[src/rtl/reg_exe_pipe_latch.sv]
// rtl/reg_exe_pipe_latch.sv - register-read to execute pipeline latch with 2-entry skid buffer
// Optional LATCH_STATS_EN adds saturating stall_count / flush_count outputs.
module reg_exe_pipe_latch #(
  parameter int DATA_W  = 64,
  parameter int ADDR_W  = 5,
  parameter int INSTR_W = 32
) (
  input  logic               clock,
  input  logic               reset,
  input  logic               flush,
  input  logic               reg_valid,
  output logic               reg_ready,
  input  logic [DATA_W-1:0]  reg_int_data_a,
  input  logic [DATA_W-1:0]  reg_int_data_b,
  input  logic               reg_int_write_enable,
  input  logic [ADDR_W-1:0]  reg_write_addr,
  input  logic [INSTR_W-1:0] reg_instruction,
  output logic               exe_valid,
  input  logic               exe_ready,
  output logic [DATA_W-1:0]  exe_int_data_a,
  output logic [DATA_W-1:0]  exe_int_data_b,
  output logic               exe_int_write_enable,
  output logic [ADDR_W-1:0]  exe_write_addr,
  output logic [INSTR_W-1:0] exe_instruction
`ifdef LATCH_STATS_EN
  ,
  output logic [31:0]        stall_count,
  output logic [15:0]        flush_count
`endif
);

  localparam int PW = 2 * DATA_W + 1 + ADDR_W + INSTR_W;

  typedef enum logic [1:0] {EMPTY, ONE, TWO} state_t;

  state_t          state;
  state_t          state_next;
  logic [PW-1:0]   in_pl;
  logic [PW-1:0]   main_pl;
  logic [PW-1:0]   skid_pl;
  logic            main_we;
  logic            in_xfer;
  logic            out_xfer;
  logic            load_main;
  logic            load_skid;
  logic            main_from_skid;

  assign in_pl = {reg_int_data_a, reg_int_data_b, reg_int_write_enable,
                  reg_write_addr, reg_instruction};

  assign exe_valid = (state != EMPTY);
  assign {exe_int_data_a, exe_int_data_b, main_we, exe_write_addr, exe_instruction} = main_pl;
  assign exe_int_write_enable = main_we & exe_valid;

  always_comb begin
    in_xfer        = reg_valid & reg_ready;
    out_xfer       = exe_valid & exe_ready;
    state_next     = state;
    load_main      = 1'b0;
    load_skid      = 1'b0;
    main_from_skid = 1'b0;
    case (state)
      EMPTY: begin
        if (in_xfer) begin
          load_main  = 1'b1;
          state_next = ONE;
        end
      end
      ONE: begin
        if (in_xfer && out_xfer) begin
          load_main = 1'b1;
        end else if (in_xfer) begin
          load_skid  = 1'b1;
          state_next = TWO;
        end else if (out_xfer) begin
          state_next = EMPTY;
        end
      end
      TWO: begin
        // reg_ready is low here, so the skid drains without a fresh capture
        if (out_xfer) begin
          main_from_skid = 1'b1;
          state_next     = ONE;
        end
      end
      default: state_next = EMPTY;
    endcase
    if (flush) begin
      state_next     = EMPTY;
      load_main      = 1'b0;
      load_skid      = 1'b0;
      main_from_skid = 1'b0;
    end
  end

  always_ff @(posedge clock) begin
    if (reset) begin
      state     <= EMPTY;
      reg_ready <= 1'b0;
      main_pl   <= '0;
      skid_pl   <= '0;
    end else begin
      state     <= state_next;
      reg_ready <= (state_next != TWO);
      if (load_main)
        main_pl <= in_pl;
      else if (main_from_skid)
        main_pl <= skid_pl;
      if (load_skid)
        skid_pl <= in_pl;
    end
  end

`ifdef LATCH_STATS_EN
  // A flush counts only when it actually discards something, including a same-cycle input.
  logic flush_hit;
  assign flush_hit = flush & ((state != EMPTY) | in_xfer);

  always_ff @(posedge clock) begin
    if (reset) begin
      stall_count <= '0;
      flush_count <= '0;
    end else begin
      if (exe_valid && !exe_ready && !(&stall_count))
        stall_count <= stall_count + 32'd1;
      if (flush_hit && !(&flush_count))
        flush_count <= flush_count + 16'd1;
    end
  end
`endif

endmodule

[config.mk]
export PLATFORM = asap7
export DESIGN_NAME = reg_exe_pipe_latch
export DESIGN_NICKNAME = d
export VERILOG_FILES = /design/src/rtl/reg_exe_pipe_latch.sv
export SDC_FILE = /design/constraint.sdc
export NUM_CORES = 1
export LEC_CHECK = 0
export ABC_CLOCK_PERIOD_IN_PS = 290
export BUFFER_PORTS_ARGS = -buffer_cell BUFx4_ASAP7_75t_R
export CORE_UTILIZATION = 57
export CORNER = TC
export DETAILED_ROUTE_END_ITERATION = 7
export PLACE_DENSITY = 0.83
export SLEW_MARGIN = 10
export SYNTH_ARGS = -nofsm -noshare
export SYNTH_HDL_FRONTEND = slang
export SYNTH_SLANG_ARGS = --single-unit
[constraint.sdc]
# times in ps, capacitances in fF
create_clock -name clock -period 290 [get_ports clock]
set_input_delay 14.5 -clock clock [delete_from_list [all_inputs] [get_ports clock]]
set_output_delay 14.5 -clock clock [all_outputs]
set_load 10 [all_outputs]
==> results of run 1 <==
==> placed cells by master (no fill, tap or decap) <==
cell and instances:
AND2x2 169, AND3x1 1, AND4x1 2, AND5x2 1
AO21x1 1, AO32x1 166, AOI21x1 2, BUFx10 9
BUFx12f 5, BUFx2 643, BUFx24 3, BUFx3 22
BUFx4 343, BUFx4f 13, BUFx6f 23, BUFx8 36
DFFHQNx1 335, INVx1 169, INVx2 2, INVx4 1
NAND2x1 499, NOR2x1 2, OA211x2 168, OA21x2 1
OR2x2 1, OR3x1 1, OR4x1 1, OR5x1 1
==> stage by stage <==
| step | util, % | hold slack (ps) | instances | worst slack (ps) | TNS, ps |
|---|---|---|---|---|---|
| final | 76.9 | 7.61 | 2768 | -93.9 | -7369 |
| after global routing | 76.9 | -0.374 | 2768 | -62.0 | -5477 |
| after CTS | 72.9 | -46.4 | 2560 | 3.76 | 0 |
| after detailed placement | 62.6 | 41.3 | 2063 | 9.80 | 0 |
| after global placement | 62.6 | 40.5 | 2063 | 12.3 | 0 |
| after floorplan | - | 11.8 | 1836 | 10.9 | 0 |
==> power by group through the flow <==
stage	Sequential, W	Combinational [W]	Clock (W)
floorplan	0.00148	0.000255	0
global placement	0.00148	0.000357	0
detailed placement	0.00148	0.000359	0
CTS	0.00144	0.000438	0.00112
global route	0.00144	0.000510	0.00117
finish	0.00144	0.000496	0.00113
==> tightest hold or removal path, delay by kind of cell <==
family | cells | cell delay, ps
compound gates | 1 | 30
buf+inv | 4 | 74
==> state kept, by name (all words and copies together) (netlist names) <==
name,cells
main_pl,166
skid_pl,166
state,2
reg_ready,1
==> repair_timing <==
| item | in CTS | in global routing |
|---|---|---|
| setup buffers | 0 | 4 |
| hold endpoints to repair | 335 | 253 |
| hold buffers | 428 | 204 |
| setup endpoints to repair | 0 | 107 |
| gates resized for setup | 0 | 17 |
==> logic make-up after synthesis <==
group	share of synthesized area, %
AOI/OAI and AO/OA	17.1
buffers and inverters	14.5
DFF	42.5
and+or+nand+nor	25.9
==> metal layers <==
layer | wire length (µm) | vias to the layer above | track usage, %
M3 | 3290 | 1788 | 28.0
M2 | 1910 | 10300 | 27.8
M4 | 800 | 299 | 4.05
M6 | 0 | 6 | 0
M7 | 6 | - | 0.0928
M5 | 265 | 6 | 4.04
M1 | - | 7414 | -
==> worst max path at each step <==
stage / startpoint / endpoint / slack [ps] / cells past startpoint
3_3_place_gp: state[0] / skid_pl[61] / 12 / 6
5_1_grt: state[0] / main_pl[20] / -62 / 4
3_5_place_dp: state[0] / skid_pl[81] / 10 / 6
4_1_cts: state[0] / skid_pl[17] / 4 / 7
2_1_floorplan: state[0] / skid_pl[100] / 11 / 7
6_report: state[1] / main_pl[163] / -94 / 4
==> area by class of cell <==
cell class	instances	area share, %
tap	148	1.40
multi-input combinational	1016	32.1
timing repair buffer	1028	29.0
clock buffer	69	3.26
sequential	335	31.7
inverter	172	2.47
==> metrics.yaml, run 1 <==
outcome:
  status: "complete, but fails checks"
  violations: "slew limit, setup timing"
power_and_ir_drop:
  intPower_w: 0.00231
  switching_share_pct: 24.7
  power.switching_w: 0.000757
  seqPwrFrac_pct: 46.9
  pwr_density_cell_nw_per_um2: 9950
  p_leak_nw: 329
  pwr-share-clk_pct: 36.9
  p_total_w: 0.00306
  combPwrFrac_pct: 16.2
  vdd_drop_max_mv: 4.58
die:
  dieArea_um2: 488
  rows: 74
  fp.dieH_um: 22.1
  start_util_pct: 57.4
  coreArea_um2: 400
  io_pins: 339
  dieWidth_um: 22.1
synthesis:
  synth.area.top_cells: "DFFHQNx1 42%, NAND2x1 19%, OA211x2 8.5%, AO32x1 8.4%, BUFx2 8.4%"
  yosys_warnings: 1
  synthFlopType: "DFFHQNx1"
  synth.most_common_cell: "NAND2x1"
  synthArstFlopShare_pct: 0
  synthCells: 1836
  yosysUniqueCellTypes: 23
  synth-seq-cells: 335
  syn_area_um2: 230
  synth_commonest_cells: "499 x NAND2x1, 335 x DFFHQNx1, 265 x BUFx2"
  syn_nets: 2007
  synth-seq-area-share_pct: 42.5
  synth_area_per_cell_um2: 0.125
  synthDominantCellAreaShare_pct: 42.5
  yosys.area.top_type: "DFFHQNx1"
min_path:
  holdPathEnd: "skid_pl[63]"
  hold_depth: 5
  hp-start: "reg_int_data_b[25]"
  hold_class: "primary input to flop"
global_routing:
  grt_use_total_pct: 13.2
  grt_pass1_vias: 17900
  overflow: 0
  grt_pass1_wl_mm: 8.56
  grt_max_degree: 167
route:
  vias_per_cell: 7.16
  drcViolationCount: 0
  drt-wirelength-per-cell_um: 2.26
  postRouteAntennaNets: 0
  drt-initial-drc-count: 479
  num_vias: 19800
  firstDrtPassIters: 4
  totalWireLength_mm: 6.27
timing:
  clock.fmax_mhz: 2600
  slew_headroom_pct: -27.2
  maxSlewViolCount: 77
  fin_crit_ps: 384
  finalHoldViolCount: 0
  rsz0062_at_grt: "yes"
  finalClockSkew_ps: 6.30
  post-route-period-util_pct: 132
  tightest_slew_ps: 407
  finalWorstSetupSlack_ps: -93.9
  setup_viol: 127
clocking:
  cts.path.max_buffers: 3
  cts.clk_slew.worst_paths_ps: 16
  numCtsBuffers: 40
  tritoncts: "done"
  ctsHtreeMaxLevel: 2
  clock_latency_ps: 99
  clock_sinks: 335
  clock-root-buffer: "BUFx4"
critical_path:
  worstSetupPathType: "flop to flop"
  r2r_end: "main_pl[163]"
  cp.required_ps: 380
  r2r_start: "state[1]"
  critical_path_buf_inv_count: 2
  start_kind: "flop"
  path_cells: "BUFx3 -> AND5x2 -> BUFx24 -> AO32x1"
  path_delay_family: "compound AO/OA/AOI/OAI gates"
  r2r_setup_slack_ps: -94
  endpoint_kind: "flop"
  critPathSlowestCell: "AO32x1"
  rr_worst_depth: 4
  cp_max_fo: 166
  worst_ep_arrival_time_ps: 474
  max_stage_delay_ps: 97
final_layout:
  synthToLayoutAreaGrowth_pct: 34.0
  drive_gt1_share_pct: 55.0
  layout.nets: 2764
  fillers: 1338
  ff_latch_area_um2: 97.7
  final_area_um2: 308
  multi_input_area_um2: 99.0
  antenna_cells: 0
placed_design:
  hpwl_mm: 3.21
  place_congestion: 0.554
  place_area_um2: 250
  io_buffers: 338
flow_run:
  maxCapViolCount: 0
Power figures use the tool's default switching activity.
==> run 2, diff against run 1 <==
- REMOVE_ABC_BUFFERS: default -> 1
==> run 2 against run 1 <==
The run ends with setup timing unresolved. Routed wire length is 3.5% higher. Critical path depth is 1 higher. Worst hold slack better by 0.27 ps. First-iteration DRC count is 2.9% higher. Sequential share of layout area is 0.11 points lower. Utilization is 0.27 points higher. Non-clock buffer count is 25 higher. Flip-flop and latch count stayed put. Final area is 0.35% higher. Setup slack better by 77 ps. Critical path type unchanged. Highest routed layer is now M6.
==> metrics.yaml, run 2 (synthesis gave the netlist of run 1 again) <==
global_routing:
  grt_use_total_pct: 13.3
  overflow: 0
  grt_max_degree: 167
  grt_pass1_vias: 17800
  grt_pass1_wl_mm: 8.66
flow_run:
  maxCapViolCount: 0
timing:
  maxSlewViolCount: 0
  finalWorstSetupSlack_ps: -16.8
  rsz0062_at_grt: "yes"
  clock.fmax_mhz: 3260
  finalClockSkew_ps: 8.47
  fin_hold_ws_ps: 7.89
  slew_headroom_pct: 29.0
  tns_ps: -334
  setup_viol: 82
  finalHoldViolCount: 0
  tightest_slew_ps: 227
  fin_crit_ps: 307
  post-route-period-util_pct: 106
clocking:
  ctsHtreeMaxLevel: 2
  tritoncts: "done"
  clock_sinks: 335
  post-cts-setup-buffer-count: 0
  clock-root-buffer: "BUFx4"
  cts.clk_slew.worst_paths_ps: 16
  clock_latency_ps: 101
  numCtsBuffers: 40
  cts.path.max_buffers: 3
die:
  coreArea_um2: 400
  dieArea_um2: 488
  start_util_pct: 57.4
  dieWidth_um: 22.1
  io_pins: 339
  rows: 74
  fp.dieH_um: 22.1
placed_design:
  hpwl_mm: 3.23
  io_buffers: 338
  place_congestion: 0.567
critical_path:
  endpoint_kind: "flop"
  worst_ep_arrival_time_ps: 393
  critPathSlowestCell: "DFFHQNx1"
  path_delay_family: "simple AND/OR/NAND/NOR gates"
  worstSetupPathType: "flop to flop"
  path_cells: "BUFx3 -> AND4x1 -> BUFx24 -> NAND2x1 -> AO32x1"
  cp_max_fo: 69
  cp.required_ps: 376
  max_stage_delay_ps: 54
  start_kind: "flop"
  critical_path_buf_inv_count: 2
route:
  postRouteAntennaNets: 0
  firstDrtPassIters: 4
  totalWireLength_mm: 6.49
  drcViolationCount: 0
  drt-wirelength-per-cell_um: 2.32
  drt-initial-drc-count: 493
  vias_per_cell: 7.22
  num_vias: 20200
outcome:
  status: "complete, but fails checks"
  violations: "setup timing"
min_path:
  hold_class: "primary input to flop"
power_and_ir_drop:
  pwr_density_cell_nw_per_um2: 9830
  p_leak_nw: 329
  vdd_drop_max_mv: 5.15
final_layout:
  fillers: 1268
  top_regs: "main_pl (166), skid_pl (166), state (2)"
  synthToLayoutAreaGrowth_pct: 34.4
  antenna_cells: 0
  ff_latch_area_um2: 97.7
  drive_gt1_share_pct: 55.5
  multi_input_area_um2: 99.0
  layout_commonest_cell: "BUFx2"
  final_cell_mix: "672 x BUFx2, 498 x NAND2x1, 344 x BUFx4"
  layout.nets: 2789
[run 2: cell types whose count changed in the layout (fill, tap and decap cells not counted), moves of 2 or more]
| cell | before | now |
|---|---|---|
| BUFx3 | 22 | 25 |
| INVx3 | 0 | 2 |
| BUFx4f | 13 | 10 |
| BUFx12f | 5 | 2 |
| BUFx6f | 23 | 26 |
| BUFx10 | 9 | 5 |
| BUFx2 | 643 | 672 |
[run 2: worst register-to-register path: stages, from the launching register on]
cell and delay, ps:
DFFHQNx1 54, BUFx3 28, AND4x1 27, BUFx24 34, NAND2x1 116, AO32x1 32
[run 2: final timing paths]
kind	start	to	slack [ps]	cells after the start
max reg2reg	state[0]	main_pl[111]	-17	5
max	state[0]	main_pl[111]	-17	5
min	reg_int_data_a[57]	skid_pl[159]	8	5
min reg2reg	skid_pl[31]	main_pl[31]	70	2
[run 2: final cells by class]
class | count | share of cell area (%)
clock buffers | 69 | 3.08
clock inverters | 3 | 0.160
inverters | 172 | 2.46
multi-input cells | 1016 | 32.0
flip-flops and latches | 335 | 31.6
well taps | 148 | 1.40
repair buffers | 1053 | 29.3
[run 2: metrics by stage]
step,power (W),instances,util (%),area (µm²),worst slack (ps)
2_1_floorplan,0.00172,1523,-,204,-1048
3_3_place_gp,0.00184,2068,62.6,251,17.5
3_5_place_dp,0.00184,2068,62.6,251,13.1
4_1_cts,0.00296,2570,72.9,292,3.85
5_1_grt,0.00309,2796,77.2,309,-10.7
6_report,0.00304,2796,77.2,309,-16.8
[run 2: repair_timing]
item                                    4_1_cts  5_1_grt
hold buffers                                430      225
hold endpoints to repair                    335      294
endpoints found under the setup margin        0       69
resized for setup                             0       12
[run 2: routing by layer]
layer / global-route usage [%] / up-vias / routed length (µm)
M1: - / 7467 / -
M2: 28.6 / 10500 / 1970
M5: 3.14 / 2 / 285
M4: 4.24 / 304 / 845
M6: 0 / 0 / 1
M7: 0 / - / 0
M3: 28.7 / 1898 / 3390
[run 2: report_power, final]
part / switching [W] / internal, W / leakage [nW]
Clock: 0.000502 / 0.000597 / 12.5
Combinational: 0.000240 / 0.000260 / 243
Sequential: 0.0000241 / 0.00141 / 73.7
